--- src/rtl/mac_sched_pkg.sv ---
// Shared types for the mac_dot_sched scheduler: FSM states, requester id, accumulator width helper.
package mac_sched_pkg;

   typedef enum logic [1:0] {
      IDLE,
      RUN,
      DRAIN,
      RESULT
   } state_t;

   typedef logic req_id_t;

   localparam int unsigned NUM_REQ = 2;

   function automatic int unsigned acc_w(input int unsigned dw);
      return 3 * dw;
   endfunction

   localparam int unsigned ACC_W = acc_w(8);

endpackage

--- src/rtl/mac_sched_dp.sv ---
// Two-stage MAC datapath: operand registers then a clear/enable-gated accumulator.
// MAC_SAT_EN selects a saturating accumulator instead of modulo wrap.
module mac_sched_dp
   import mac_sched_pkg::*;
#(
   parameter int unsigned DWIDTH = 8
) (
   input  logic                  clk,
   input  logic                  rst,
   input  logic                  clr_i,
   input  logic                  ld_i,
   input  logic [DWIDTH-1:0]     a_i,
   input  logic [DWIDTH-1:0]     b_i,
   output logic [3*DWIDTH-1:0]   acc_o
);

   localparam int unsigned AW = acc_w(DWIDTH);

   logic [DWIDTH-1:0]   a_q, b_q;
   logic                mul_en_q;
   logic [AW-1:0]       acc_q, acc_d;
   logic [2*DWIDTH-1:0] prod;

   assign prod = a_q * b_q;

`ifdef MAC_SAT_EN
   logic [AW:0] sum;

   // Products are never negative, so once the sum clips it stays at full scale until the next clear.
   always_comb begin
      sum   = {1'b0, acc_q} + {{(DWIDTH + 1){1'b0}}, prod};
      acc_d = sum[AW] ? '1 : sum[AW-1:0];
   end
`else
   always_comb begin
      acc_d = acc_q + {{DWIDTH{1'b0}}, prod};
   end
`endif

   always_ff @(posedge clk) begin
      if (rst) begin
         a_q      <= '0;
         b_q      <= '0;
         mul_en_q <= 1'b0;
         acc_q    <= '0;
      end else begin
         if (ld_i) begin
            a_q <= a_i;
            b_q <= b_i;
         end
         mul_en_q <= ld_i & ~clr_i;
         if (clr_i) begin
            acc_q <= '0;
         end else if (mul_en_q) begin
            acc_q <= acc_d;
         end
      end
   end

   assign acc_o = acc_q;

endmodule

--- src/rtl/mac_dot_sched.sv ---
// Two-requester dot-product scheduler: round-robin job grant, beat counter and FSM around mac_sched_dp.
// Build with MAC_SAT_EN defined for a saturating accumulator.
module mac_dot_sched
   import mac_sched_pkg::*;
#(
   parameter int unsigned DWIDTH = 8,
   parameter int unsigned LEN_W  = 10
) (
   input  logic                  clk,
   input  logic                  rst,
   input  logic [1:0]            req_valid,
   input  logic [2*LEN_W-1:0]    req_len,
   output logic [1:0]            req_ready,
   input  logic [1:0]            op_valid,
   input  logic [2*DWIDTH-1:0]   op_a,
   input  logic [2*DWIDTH-1:0]   op_b,
   output logic [1:0]            op_ready,
   output logic                  res_valid,
   output logic [3*DWIDTH-1:0]   res_data,
   output logic                  res_id,
   input  logic                  res_ready,
   output logic                  busy
);

   state_t           state_q;
   req_id_t          id_q;
   req_id_t          last_grant_q;
   logic [LEN_W-1:0] len_q;
   logic [LEN_W-1:0] cnt_q;
   logic             res_valid_q;

   logic [1:0]       gnt_d;
   req_id_t          gnt_id_d;
   logic             gnt_fire;
   logic [LEN_W-1:0] len_d;
   logic [LEN_W-1:0] cnt_d;
   logic             op_fire;
   logic [DWIDTH-1:0] a_d, b_d;

   // Round-robin: on a tie the requester that did not win last time is granted.
   always_comb begin
      gnt_d = '0;
      if (state_q == IDLE && !rst) begin
         case (req_valid)
            2'b01:   gnt_d = 2'b01;
            2'b10:   gnt_d = 2'b10;
            2'b11:   gnt_d = last_grant_q ? 2'b01 : 2'b10;
            default: gnt_d = 2'b00;
         endcase
      end
   end

   assign gnt_id_d  = gnt_d[1];
   assign gnt_fire  = |gnt_d;
   assign len_d     = gnt_id_d ? req_len[2*LEN_W-1:LEN_W] : req_len[LEN_W-1:0];
   assign req_ready = gnt_d;

   assign op_ready = (state_q == RUN) ? (id_q ? 2'b10 : 2'b01) : 2'b00;
   assign op_fire  = |(op_valid & op_ready);
   assign a_d      = id_q ? op_a[2*DWIDTH-1:DWIDTH] : op_a[DWIDTH-1:0];
   assign b_d      = id_q ? op_b[2*DWIDTH-1:DWIDTH] : op_b[DWIDTH-1:0];
   assign cnt_d    = cnt_q + 1'b1;

   always_ff @(posedge clk) begin
      if (rst) begin
         state_q      <= IDLE;
         id_q         <= 1'b0;
         last_grant_q <= 1'b1;
         len_q        <= '0;
         cnt_q        <= '0;
         res_valid_q  <= 1'b0;
      end else begin
         case (state_q)
            IDLE: begin
               if (gnt_fire) begin
                  id_q         <= gnt_id_d;
                  last_grant_q <= gnt_id_d;
                  len_q        <= len_d;
                  cnt_q        <= '0;
                  if (len_d != '0) begin
                     state_q <= RUN;
                  end else begin
                     state_q     <= RESULT;
                     res_valid_q <= 1'b1;
                  end
               end
            end
            RUN: begin
               if (op_fire) begin
                  cnt_q <= cnt_d;
                  if (cnt_d == len_q) state_q <= DRAIN;
               end
            end
            // One cycle for the final product to land in the accumulator.
            DRAIN: begin
               state_q     <= RESULT;
               res_valid_q <= 1'b1;
            end
            RESULT: begin
               if (res_ready) begin
                  state_q     <= IDLE;
                  res_valid_q <= 1'b0;
               end
            end
            default: state_q <= IDLE;
         endcase
      end
   end

   mac_sched_dp #(
      .DWIDTH (DWIDTH)
   ) u_dp (
      .clk   (clk),
      .rst   (rst),
      .clr_i (gnt_fire),
      .ld_i  (op_fire),
      .a_i   (a_d),
      .b_i   (b_d),
      .acc_o (res_data)
   );

   assign res_valid = res_valid_q;
   assign res_id    = id_q;
   assign busy      = (state_q != IDLE);

endmodule
--- config.mk ---
export PLATFORM = asap7
export DESIGN_NAME = mac_dot_sched
export DESIGN_NICKNAME = d
export VERILOG_FILES = /design/src/rtl/mac_sched_pkg.sv /design/src/rtl/mac_sched_dp.sv /design/src/rtl/mac_dot_sched.sv
export SDC_FILE = /design/constraint.sdc
export NUM_CORES = 1
export LEC_CHECK = 0
export ABC_CLOCK_PERIOD_IN_PS = 1530
export BUFFER_PORTS_ARGS = -buffer_cell BUFx4_ASAP7_75t_R
export CAP_MARGIN = 30
export CORE_ASPECT_RATIO = 1.2
export CORE_MARGIN = 2
export CORE_UTILIZATION = 65
export CORNER = WC
export CTS_CLUSTER_DIAMETER = 30
export DETAILED_ROUTE_END_ITERATION = 16
export PLACE_DENSITY = 0.94
export SYNTH_ARGS = -nofsm -noshare
export SYNTH_HDL_FRONTEND = slang
export SYNTH_SLANG_ARGS = --single-unit
--- constraint.sdc ---
# times in ps, capacitances in fF
create_clock -name clk -period 1530 [get_ports clk]
set_input_delay 153 -clock clk [delete_from_list [all_inputs] [get_ports clk]]
set_output_delay 153 -clock clk [all_outputs]
set_load 5 [all_outputs]
Yosys cells after proc, flatten, opt, wreduce, memory -nomap -nowiden
Cells that the tools add are included.
{"block": "word_totals", "regBits": 66, "output_inout_bits": 31, "word_cells": 63}
{"block": "op_classes", "add_sub_neg": 2, "n_mul": 1, "eq_ne": 12, "muxes": 21, "bitwise_logic": 3, "reduce_logical": 14}
{"operator": "10-bit two-way mux", "count": 3}
{"operator": "24-bit by 16-bit adder with 24-bit output", "count": 1}
{"operator": "10-bit one-hot mux with 2 select lines", "count": 1}
{"operator": "2-bit two-way mux", "count": 9}
{"operator": "8-bit by 8-bit multiplier with 16-bit output", "count": 1}
{"operator": "8-bit two-way mux", "count": 2}
{"operator": "10-bit by 1-bit adder with 10-bit output, second input constant", "count": 1}
{"operator": "10-bit == test", "count": 1}
{"operator": "10-bit nonzero test", "count": 1}
{"operator": "2-bit == test, second input constant", "count": 4}
{"operator": "2-bit one-hot mux with 4 select lines", "count": 1}
{"operator": "4-bit AND reduction", "count": 2}
{"operator": "2-bit by 1-bit != test with 1-bit output, second input constant", "count": 3}
{"operator": "2-bit one-hot mux with 3 select lines", "count": 1}
{"operator": "2-bit by 1-bit == test with 1-bit output, second input constant", "count": 2}
{"operator": "2-bit != test, second input constant", "count": 2}
{"operator": "2-bit nonzero test", "count": 2}
{"operator": "2-bit OR reduction", "count": 2}
{"operator": "1-bit two-way mux", "count": 3}
{"operator": "1-bit one-hot mux with 3 select lines", "count": 1}
{"operator": "3-bit AND reduction", "count": 1}
{"operator": "3-bit nonzero test", "count": 1}
{"operator": "3-bit OR reduction", "count": 1}
{"operator": "2-bit AND", "count": 1}
{"operator": "other kinds (6)", "count": 6}

Longest topological paths before layout
Gate-level depths: netlist of run 1.
{"block": "depth", "word_depth": 8, "ltp_mapped": 18, "ltp_nobuf": 16}

Hierarchy
From an unflattened synthesis of run 1, not the netlist that was laid out.
{"block": "unflattened", "cells_unflattened": 802, "area_unflattened_um2": 96.111}
{"module": "mac_sched_dp", "instances": 1, "cells_each": 554, "area_per_inst_um2": 66.689}
{"module": "mac_dot_sched", "instances": 1, "cells_each": 248, "area_per_inst_um2": 29.422}

Worst setup path before layout of run 1
Ideal clock, no wire load.
{"block": "synth_path", "path_type": "flip-flop to flip-flop", "start": "reg u_dp.b_q[1]", "end": "reg u_dp.acc_q[20], in the netlist u_dp.acc_o[20]", "arrival_ps": 1040.0, "t_required_ps": 1502.7, "path_slack_ps": 462.7, "stages_incl_launch_ff": 17, "n_path_buf": 2, "synth_period_minus_slack_ps": 1067.3, "path_cell_list": "DFFHQNx1 -> BUFx2 -> OR2x2 -> FAx1 -> INVx1 -> FAx1 -> AND2x2 -> FAx1 -> OA211x2 -> AO21x1 -> OR2x2 -> OA31x2 -> OA21x2 -> OA211x2 -> OAI21x1 -> OA211x2 -> BUFx3"}
{"block": "synth_between", "elab_chain_cells": 2}
{"element": "from (decl)", "line_no": "mac_sched_dp.sv:19", "rtl": "logic [DWIDTH-1:0] a_q, b_q;"}
{"element": "from (signal assigned)", "line_no": "mac_sched_dp.sv:49", "rtl": "b_q <= b_i;"}
{"element": "8-bit by 8-bit multiplier with 16-bit output", "line_no": "mac_sched_dp.sv:24", "rtl": "assign prod = a_q * b_q;"}
{"element": "24-bit by 16-bit adder with 24-bit output", "line_no": "mac_sched_dp.sv:36", "rtl": "acc_d = acc_q + {{DWIDTH{1'b0}}, prod};"}
{"element": "to (signal assigned)", "line_no": "mac_sched_dp.sv:45", "rtl": "acc_q <= '0;"}
{"element": "to (signal assigned)", "line_no": "mac_sched_dp.sv:53", "rtl": "acc_q <= '0;"}
{"element": "to (signal assigned)", "line_no": "mac_sched_dp.sv:55", "rtl": "acc_q <= acc_d;"}
{"element": "to (decl)", "line_no": "mac_sched_dp.sv:21", "rtl": "logic [AW-1:0] acc_q, acc_d;"}
No other way between the ends.
A chain may end at the register's enable or synchronous reset.

Worst setup path in the final report of run 1
Ends and elaborated chain as after synthesis.

==> flow_metrics.tcl, run 1 <==
set metrics [dict create \
    dr.pass1.iters 5 \
    cts_resized 0 \
    clock_skew_ps 6.22 \
    synth_xor_area_share_pct 11.8 \
    clk_latency_ps 93 \
    vias_per_cell 6.97 \
    final_area_sq_um 103 \
    cts-root-buf "BUFx4" \
    reg2regPathDepth 14 \
    setup_tns_ps 0 \
    grt-ovfl-total 0 \
    max_stage_delay_ps 199 \
    tritoncts "built" \
    switching_share_pct 33.7 \
    ant_nets 0 \
    vdd_ir_drop_max_mv 0.881 \
    seq_power_share_pct 41.2 \
    avgSynthCellArea_sq_um 0.116 \
    clk_pin_slew_ps 33 \
    core_sq_um 141 \
    path_class "register to register" \
    cp_max_fo 14 \
    power.density_mw_per_mm2 1340 \
    p_int_mw 0.0898 \
    gp_congestion 0.578 \
    grt_pass1_wl_mm 2.84 \
    post_synth_fa_ha_maj_area_fraction_pct 12.6 \
    route.detailed.drc 0 \
    synth_top_cell_by_area "DFFHQNx1" \
    worstHoldStart "cnt_q[5]$_SDFFE_PP0P_" \
    synthArstFlopShare_pct 0 \
    synth_ff_type "DFFHQNx1" \
    whs_path_depth 1 \
    synth_comb_area_leader "simple AND/OR/NAND/NOR gates" \
    fmax_mhz 898 \
    r2r_start "u_dp.b_q[1]$_SDFFE_PP0P_" \
    start_util_pct 66.6 \
    drt_iter0_drc 170 \
    wl_m4_um 187 \
    tightest_slew_ps 261 \
    multi_input_area_sq_um 63.9 \
    rsz0062_at_grt "false" \
    synth-simple-area-share_pct 24.9 \
    hp-class "register to register" \
    synthesis.nets 919 \
    dieWidth_um 15.0 \
    fill_cells 663 \
    r2r_slack_ps 416 \
    worst_ep_arrival_time_ps 1186 \
    holdBufCountCts 0 \
    hpwl_mm 1.42 \
    maxSlewViolCount 0 \
    wire_per_inst_um 1.82 \
    ys_ff_latch 66 \
    htree_num_levels 3 \
    wl_mm 1.72 \
    cts_setup_buffers 0 \
    synth.distinct_cells 41 \
    cts_buffer_depth 2 \
    max_cap_violations 0 \
    relSlewSlack_pct 18.3 \
    cts_sinks 66 \
    io_buffers 89 \
    end_kind "register" \
    synth_compound_area_share_pct 18.6 \
    num_rows 48 \
    wl_m2_um 577 \
    synth_top_area_share_pct 20.4 \
    status "complete, no violations" \
    reg2reg_to "u_dp.acc_o[20]$_SDFFE_PP0P_" \
    drive_above_1_share_pct 41.5 \
    m3_length_um 900 \
    synth_cells 813 \
    yosys-top-cells-area "DFFHQNx1 20%, FAx1 10%, XNOR2x2 7.7%, INVx1 5.9%, OA211x2 5.6%" \
    synthToLayoutAreaGrowth_pct 9.01 \
    p_leak_nw 1410 \
    regArea_sq_um 19.3 \
    pwr-share-comb_pct 36.9 \
    layout_min_cycle_time_ps 1114 \
    p_clk_share_pct 21.8 \
    die_h_um 17.2 \
    setup-violations-final 0 \
    yosys_warnings 1 \
    fin_crit_sh_pct 72.8 \
    netSwitchingPower_mw 0.0464 \
    ioPinCount 90 \
    start_kind "register" \
    antenna_cells 0 \
    cts_inserted_buffers 9 \
    min_to "cnt_q[5]$_SDFFE_PP0P_" \
    dpl-instance-area_sq_um 101 \
    slowest_stage "FAx1" \
    timing.critical_path.cells "OR2x2, FAx1, INVx1, FAx1, AND2x2, FAx1, OA211x2, AO21x1, OR2x2, OA31x2, OA21x2, OA211x2, OAI21x1, OA211x2" \
    grt_max_degree 42 \
    synth-seq-area-share_pct 20.4 \
    cp_data_required_time_ps 1602 \
    finalHoldViolCount 0 \
    grt_pass1_vias 6216 \
    grt_usage_pct 8.10 \
    dr_total_vias 6582 \
    syn-cell-area_sq_um 94.2 \
    nets 950 \
    die-area_sq_um 258 \
    power_mw 0.138 \
]
## worst max-delay path, delay by kind of cell (launching register included)
kind	cells	cell delay, ps
buffers and inverters	1	28
flip-flops	1	144
AND/OR/NAND/NOR	3	167
adder cells (fa/ha/maj)	3	397
AO/OA/AOI/OAI	7	353
## Yosys cell counts, types with 2 or more instances
cell type and n:
XNOR2x2 45, XOR2x2 21, AO221x1 3, AND4x1 4, INVx1 127, AO21x1 43, OR5x1 2, AND5x1 2
OAI21x1 14, OA211x2 45, NOR3x1 2, OA31x2 4, DFFHQNx1 66, OAI22x1 3, BUFx6f 2, AO211x2 3
NAND2x1 46, BUFx2 68, OR4x1 13, AND3x1 17, BUFx3 2, AO32x1 2, XNOR2x1 3, MAJx2 17
OR3x1 44, NOR2x1 56, AND2x2 34, OR2x2 35, FAx1 47, OA21x2 32
## layout by cell type (no fill, tap or decap), drive strengths merged, types with 2 or more instances in the layout
master	synthesis	routed
INV	127	129
OAI22	3	3
OR3	45	45
AO221	3	3
OR2	37	37
AND3	17	17
NOR2	56	56
AND2	34	34
OR4	14	14
NOR3	2	2
XOR2	21	21
DFFHQN	66	66
OA31	4	4
OAI21	14	14
AO32	2	2
OA21	32	32
MAJ	17	17
AND5	2	2
AO211	3	3
BUF	72	106
OR5	2	2
FA	47	47
OA211	45	45
NAND2	46	46
XNOR2	48	48
AO21	43	43
AND4	4	4
## sequential cells by signal (all words and copies together), names as in the netlist, 2 cells and up
signal,count
cnt_q,10
len_q,10
u_dp.acc_o,24
u_dp.b_q,8
u_dp.a_q,8
state_q,2
## cell families after synthesis
family	Yosys count
compound gates	155
xor+xnor	69
fa+ha+maj	64
buf+inv	199
flops	66
simple gates	260
## per-layer routing
layer / global-route usage (%) / part of all wire (%) / up-vias
M6: 0 / 0 / 0
M7: 0 / 0 / -
M5: 2.46 / 2.9 / 0
M1: - / - / 2568
M2: 16.1 / 34 / 3552
M3: 17.3 / 52 / 403
M4: 3.29 / 11 / 59
## power groups by stage
stage	clock, mW	sequential [mW]	combinational [mW]
3_5_place_dp	0	0.0583	0.0508
2_1_floorplan	0	0.0523	0.0508
5_1_grt	0.0317	0.0572	0.0532
3_3_place_gp	0	0.0582	0.0502
4_1_cts	0.0302	0.0567	0.0509
6_report	0.0301	0.0568	0.0509
## how the worst max path moves through the flow
stage,startpoint,end,slack (ps),cells past startpoint
floorplan,u_dp.b_q[1]$_SDFFE_PP0P_,u_dp.acc_o[20]$_SDFFE_PP0P_,463,16
global placement,u_dp.b_q[1]$_SDFFE_PP0P_,u_dp.acc_o[20]$_SDFFE_PP0P_,433,14
detailed placement,u_dp.b_q[1]$_SDFFE_PP0P_,u_dp.acc_o[20]$_SDFFE_PP0P_,418,14
CTS,u_dp.b_q[1]$_SDFFE_PP0P_,u_dp.acc_o[20]$_SDFFE_PP0P_,417,14
global route,u_dp.b_q[1]$_SDFFE_PP0P_,u_dp.acc_o[17]$_SDFFE_PP0P_,381,14
finish,u_dp.b_q[1]$_SDFFE_PP0P_,u_dp.acc_o[20]$_SDFFE_PP0P_,416,14
## stage by stage
step                std cells  hold WS [ps]  utilization (%)  setup slack [ps]
floorplan                 813          83.5                -               463
global placement          929          86.9             71.3               433
detailed placement        929          86.7             71.3               418
CTS                       945          88.2             72.6               417
global route              945          91.6             72.6               381
finish                    945          88.7             72.6               416
## layout make-up
cell class                 count  share of cell area [%]
sequential                    66                    18.8
clock inverter                 2                   0.199
timing repair buffer          92                    9.06
inverter                     127                    5.41
multi-input combinational    548                    62.3
tap                           96                    2.73
clock buffer                  14                    1.55
No activity file was read; power rests on OpenSTA's default activity.
==> run 2: changes to the inputs <==
--- a/config.mk
+++ b/config.mk
@@ -5,16 +5,16 @@
 export SDC_FILE = /design/constraint.sdc
 export NUM_CORES = 1
 export LEC_CHECK = 0
-export ABC_CLOCK_PERIOD_IN_PS = 1530
+export ABC_CLOCK_PERIOD_IN_PS = 1080
 export BUFFER_PORTS_ARGS = -buffer_cell BUFx4_ASAP7_75t_R
 export CAP_MARGIN = 30
 export CORE_ASPECT_RATIO = 1.2
 export CORE_MARGIN = 2
-export CORE_UTILIZATION = 65
+export CORE_UTILIZATION = 60
 export CORNER = WC
 export CTS_CLUSTER_DIAMETER = 30
 export DETAILED_ROUTE_END_ITERATION = 16
-export PLACE_DENSITY = 0.94
+export PLACE_DENSITY = 0.88
 export SYNTH_ARGS = -nofsm -noshare
 export SYNTH_HDL_FRONTEND = slang
 export SYNTH_SLANG_ARGS = --single-unit
==> constraint.sdc (replaced) <==
# times in ps, capacitances in fF
create_clock -name clk -period 1080 [get_ports clk]
set_input_delay 108 -clock clk [delete_from_list [all_inputs] [get_ports clk]]
set_output_delay 108 -clock clk [all_outputs]
set_load 5 [all_outputs]
==> flow_metrics.tcl, run 2 (synthesized netlist as in run 1, its figures left out) <==
set metrics [dict create \
    dr.pass1.iters 3 \
    hp-class "primary input to register" \
    cp_data_required_time_ps 1152 \
    max_cap_violations 0 \
    drive_above_1_share_pct 42.5 \
    wire_per_inst_um 1.78 \
    die_h_um 17.7 \
    num_rows 50 \
    route.detailed.drc 0 \
    worstHoldStart "req_len[19]" \
    largest_reg_flops 24 \
    cts-root-buf "BUFx4" \
    fmax_mhz 971 \
    critPathLaunch "u_dp.b_q[5]$_SDFFE_PP0P_" \
    clock_skew_ps 7.69 \
    holdBufCountCts 0 \
    pre_cts_slack_ps 54.7 \
    end_kind "register" \
    r2r_slack_ps 51 \
    netSwitchingPower_mw 0.0664 \
    drt_iter0_drc 165 \
    dr_total_vias 6484 \
    whs_path_depth 2 \
    final_cells 964 \
    vias_per_cell 6.73 \
    clk_pin_slew_ps 37 \
    reg2regPathDepth 16 \
    seq_power_share_pct 38.1 \
    power_mw 0.202 \
    final_area_sq_um 104 \
    pwr-share-comb_pct 37.9 \
    p_int_mw 0.134 \
    synthToLayoutAreaGrowth_pct 10.6 \
    p_clk_share_pct 24.1 \
    finalHoldViolCount 0 \
    ant_nets 0 \
    vdd_ir_drop_max_mv 0.909 \
    antenna_cells 0 \
    io_buffers 89 \
    path_class "register to register" \
    layout_min_cycle_time_ps 1029 \
    min_to "len_q[9]$_SDFFE_PP0P_" \
    final_util_pct 68.0 \
    cts_setup_buffers 0 \
    rsz0062_at_grt "false" \
    grt-ovfl-total 0 \
    tightest_slew_ps 189 \
    fin_crit_sh_pct 95.3 \
    cts_sinks 66 \
    wl_mm 1.72 \
    die-area_sq_um 274 \
    grt_max_degree 30 \
    core_sq_um 153 \
    reg2reg_to "u_dp.acc_o[20]$_SDFFE_PP0P_" \
    hpwl_mm 1.44 \
    gp_congestion 0.593 \
    cp_max_fo 9 \
    final_cell_mix "127 x INVx1, 98 x BUFx4, 65 x DFFHQNx1" \
    setup_tns_ps 0 \
    worst_ep_arrival_time_ps 1102 \
    p_leak_nw 1430 \
    tritoncts "built" \
    dieWidth_um 15.4 \
    htree_num_levels 3 \
    ioPinCount 90 \
    holdWs_ps 58.6 \
    start_util_pct 61.5 \
    power.density_mw_per_mm2 1940 \
    start_kind "register" \
    clk_latency_ps 93 \
    nets 965 \
    setup-violations-final 0 \
    fin_ws_ps 50.6 \
    grt_pass1_vias 6194 \
    cts_buffer_depth 2 \
    grt_pass1_wl_mm 2.84 \
    relSlewSlack_pct 40.8 \
    status "complete, no violations" \
    cts_resized 0 \
    switching_share_pct 32.9 \
    cts_inserted_buffers 9 \
    grt_usage_pct 7.68 \
    maxSlewViolCount 0 \
    r2r_start "u_dp.b_q[5]$_SDFFE_PP0P_" \
    dp_cells 948 \
    final_common_cell "INVx1" \
    dpl-instance-area_sq_um 102 \
]
run 2: cell types whose count changed in the layout (fill, tap and decap cells not counted), sizes merged:
| cell | delta |
|---|---|
| BUF | +16 |
| INV | -1 |
run 2: power groups by stage:
| stage | clock network, mW | logic, mW | registers [mW] |
|---|---|---|---|
| 3_5_place_dp | 0 | 0.0765 | 0.0791 |
| 2_1_floorplan | 0 | 0.0715 | 0.0740 |
| 6_report | 0.0486 | 0.0765 | 0.0769 |
| 3_3_place_gp | 0 | 0.0758 | 0.0790 |
| 5_1_grt | 0.0510 | 0.0803 | 0.0774 |
| 4_1_cts | 0.0489 | 0.0766 | 0.0768 |
run 2: worst max-delay path by stage:
stage                                  endpoint  slack (ps)  cells after the start
finish              u_dp.acc_o[20]$_SDFFE_PP0P_          51                     16
global route        u_dp.acc_o[20]$_SDFFE_PP0P_          10                     16
CTS                 u_dp.acc_o[20]$_SDFFE_PP0P_          53                     16
detailed placement  u_dp.acc_o[20]$_SDFFE_PP0P_          55                     16
global placement    u_dp.acc_o[20]$_SDFFE_PP0P_          69                     15
floorplan           u_dp.acc_o[20]$_SDFFE_PP0P_          13                     16
run 2: area by class of cell:
class	count	area, sq um
fill	780	48.9
timing repair buffer	107	10.4
sequential	66	19.3
inverter	127	5.55
clock inverter	1	0.117
clock buffer	15	1.98
tap	100	2.92
multi-input combinational	548	63.9
run 2: routing by layer:
layer	wire, um	vias to the layer above	global-route usage, %
M3	888	330	16.2
M7	0	-	0
M4	169	49	3.24
M6	0	0	0
M1	-	2596	-
M2	610	3509	15.5
M5	48	0	2.33
run 2: critical path: stages (launching register included):
cell and delay, ps:
DFFHQNx1 145, NOR2x1 54, FAx1 86, INVx1 32, FAx1 71, INVx1 32, FAx1 74, INVx1 33
FAx1 126, XOR2x2 85, NAND2x1 22, OA21x2 38, OA31x2 47, OA21x2 45, OA211x2 58, OAI21x1 19
OA211x2 41
==> run 3: changes to the inputs <==
--- a/config.mk
+++ b/config.mk
@@ -8,11 +8,10 @@
 export ABC_CLOCK_PERIOD_IN_PS = 1080
 export BUFFER_PORTS_ARGS = -buffer_cell BUFx4_ASAP7_75t_R
 export CAP_MARGIN = 30
-export CORE_ASPECT_RATIO = 1.2
+export CORE_ASPECT_RATIO = 0.75
 export CORE_MARGIN = 2
 export CORE_UTILIZATION = 60
 export CORNER = WC
-export CTS_CLUSTER_DIAMETER = 30
 export DETAILED_ROUTE_END_ITERATION = 16
 export PLACE_DENSITY = 0.88
 export SYNTH_ARGS = -nofsm -noshare
==> flow_metrics.tcl, run 3 (synthesized netlist as in run 1, its figures left out) <==
set metrics [dict create \
    status "complete, no violations" \
    fill_cells 791 \
    grt_use_m4_pct 3.89 \
    cts-root-buf "BUFx4" \
    reg2regPathDepth 17 \
    grt-busiest-layer "M2" \
    ioPinCount 90 \
    start_util_pct 62.3 \
    tightest_slew_ps 259 \
    r2r_slack_ps 53 \
    cts_sinks 66 \
    htree_num_levels 3 \
    route.detailed.drc 0 \
    final_cell_mix "127 x INVx1, 98 x BUFx4, 65 x DFFHQNx1" \
    dpl-instance-area_sq_um 101 \
    grt_usage_pct 8.01 \
    largest_reg_flops 24 \
    critPathLaunch "u_dp.a_q[6]$_SDFFE_PP0P_" \
    tritoncts "built" \
    setup_tns_ps 0 \
    ant_nets 0 \
    antenna_cells 0 \
    holdWs_ps 59.9 \
    setup-violations-final 0 \
    cts_setup_buffers 0 \
    drive_above_1_share_pct 42.5 \
    fin_ws_ps 53.2 \
    nets 965 \
    fin_crit_sh_pct 95.1 \
    die-area_sq_um 274 \
    pre_cts_slack_ps 55.3 \
    m2_usage_pct 19.8 \
    max_cap_violations 0 \
    fmax_mhz 974 \
    dr.pass1.iters 4 \
    synthToLayoutAreaGrowth_pct 9.72 \
    vdd_ir_drop_max_mv 0.797 \
    cts_buffer_depth 2 \
    dr_total_vias 6725 \
    dp_cells 926 \
    slowest_stage "FAx1" \
    grt_pass1_vias 6007 \
    die_h_um 14.9 \
    gp_congestion 0.599 \
    clock_skew_ps 8.06 \
    grt_max_degree 42 \
    final_area_sq_um 103 \
    grt-ovfl-total 0 \
    finalHoldViolCount 0 \
    io_buffers 89 \
    cp_max_fo 6 \
    maxSlewViolCount 0 \
    power_mw 0.199 \
    p_leak_nw 1430 \
    hp-class "primary input to register" \
    final_common_cell "INVx1" \
    rsz0062_at_grt "false" \
    clk_pin_slew_ps 36 \
    worst_ep_arrival_time_ps 1116 \
    path_class "register to register" \
    wire_per_inst_um 1.93 \
    holdBufCountCts 0 \
    cp_data_required_time_ps 1169 \
    grt_pass1_wl_mm 2.96 \
    clk_latency_ps 93 \
    power.density_mw_per_mm2 1930 \
    drt_iter0_drc 190 \
    dieWidth_um 18.5 \
    final_util_pct 68.3 \
    timing.critical_path.cells "BUFx2, NOR2x1, FAx1, INVx1, FAx1, INVx1, FAx1, INVx1, FAx1, XOR2x2, INVx1, OR2x2, OR3x1, AO21x1, AO21x1, AND4x1, OR3x1" \
    cts_inserted_buffers 9 \
    relSlewSlack_pct 19.0 \
    critPathCapture "u_dp.acc_o[18]$_SDFFE_PP0P_" \
    wl_mm 1.82 \
    end_kind "register" \
    max_stage_delay_ps 145 \
    vias_per_cell 7.14 \
    reg2reg_to "u_dp.acc_o[18]$_SDFFE_PP0P_" \
    core_sq_um 151 \
    grt_use_m3_pct 14.1 \
    start_kind "register" \
    final_cells 942 \
    layout_min_cycle_time_ps 1027 \
    hpwl_mm 1.53 \
    num_rows 39 \
    r2r_start "u_dp.a_q[6]$_SDFFE_PP0P_" \
    cts_resized 0 \
]
[run 3: cell count changes in the layout (fill, tap and decap cells not counted)]
| cell | change |
|---|---|
| INVx6 | -1 |
| BUFx4f | -2 |
| BUFx2 | +2 |
| INVx5 | +2 |
| BUFx10 | -1 |
[run 3: critical path, delay by kind of cell, from the launching register on]
family          cells  cell delay (ps)
compound gates      2               90
flops               1              122
simple gates        5              195
xor+xnor            1               90
fa+ha+maj           4              355
buf+inv             5              169
[run 3: worst min-delay path by stage]
stage	start	to	cells after the start
2_1_floorplan	cnt_q[5]$_SDFFE_PP0P_	cnt_q[5]$_SDFFE_PP0P_	1
3_3_place_gp	cnt_q[5]$_SDFFE_PP0P_	cnt_q[5]$_SDFFE_PP0P_	1
3_5_place_dp	cnt_q[5]$_SDFFE_PP0P_	cnt_q[5]$_SDFFE_PP0P_	1
4_1_cts	req_len[17]	len_q[7]$_SDFFE_PP0P_	2
5_1_grt	req_len[17]	len_q[7]$_SDFFE_PP0P_	2
6_report	req_len[17]	len_q[7]$_SDFFE_PP0P_	2
[run 3: metal layers]
| layer | wire length, um | share of wire, % | up-vias |
|---|---|---|---|
| M3 | 787 | 43 | 500 |
| M4 | 273 | 15 | 48 |
| M1 | - | - | 2598 |
| M7 | 0 | 0 | - |
| M5 | 42 | 2.3 | 0 |
| M6 | 0 | 0 | 0 |
| M2 | 715 | 39 | 3579 |
[run 3: report_power, final]
| part | total, mW | leakage, nW | switching [mW] | internal, mW |
|---|---|---|---|---|
| Clock | 0.0448 | 33.0 | 0.0215 | 0.0233 |
| Combinational | 0.0770 | 1220 | 0.0359 | 0.0399 |
| Sequential | 0.0773 | 174 | 0.00992 | 0.0672 |
[run 3: layout make-up]
type / instances / area (sq um) / area share [%]
tap: 78 / 2.27 / 2.20
multi-input combinational: 548 / 63.9 / 61.9
inverter: 127 / 5.55 / 5.38
clock buffer: 14 / 1.69 / 1.64
sequential: 66 / 19.3 / 18.6
clock inverter: 2 / 0.204 / 0.198
timing repair buffer: 107 / 10.4 / 10.1
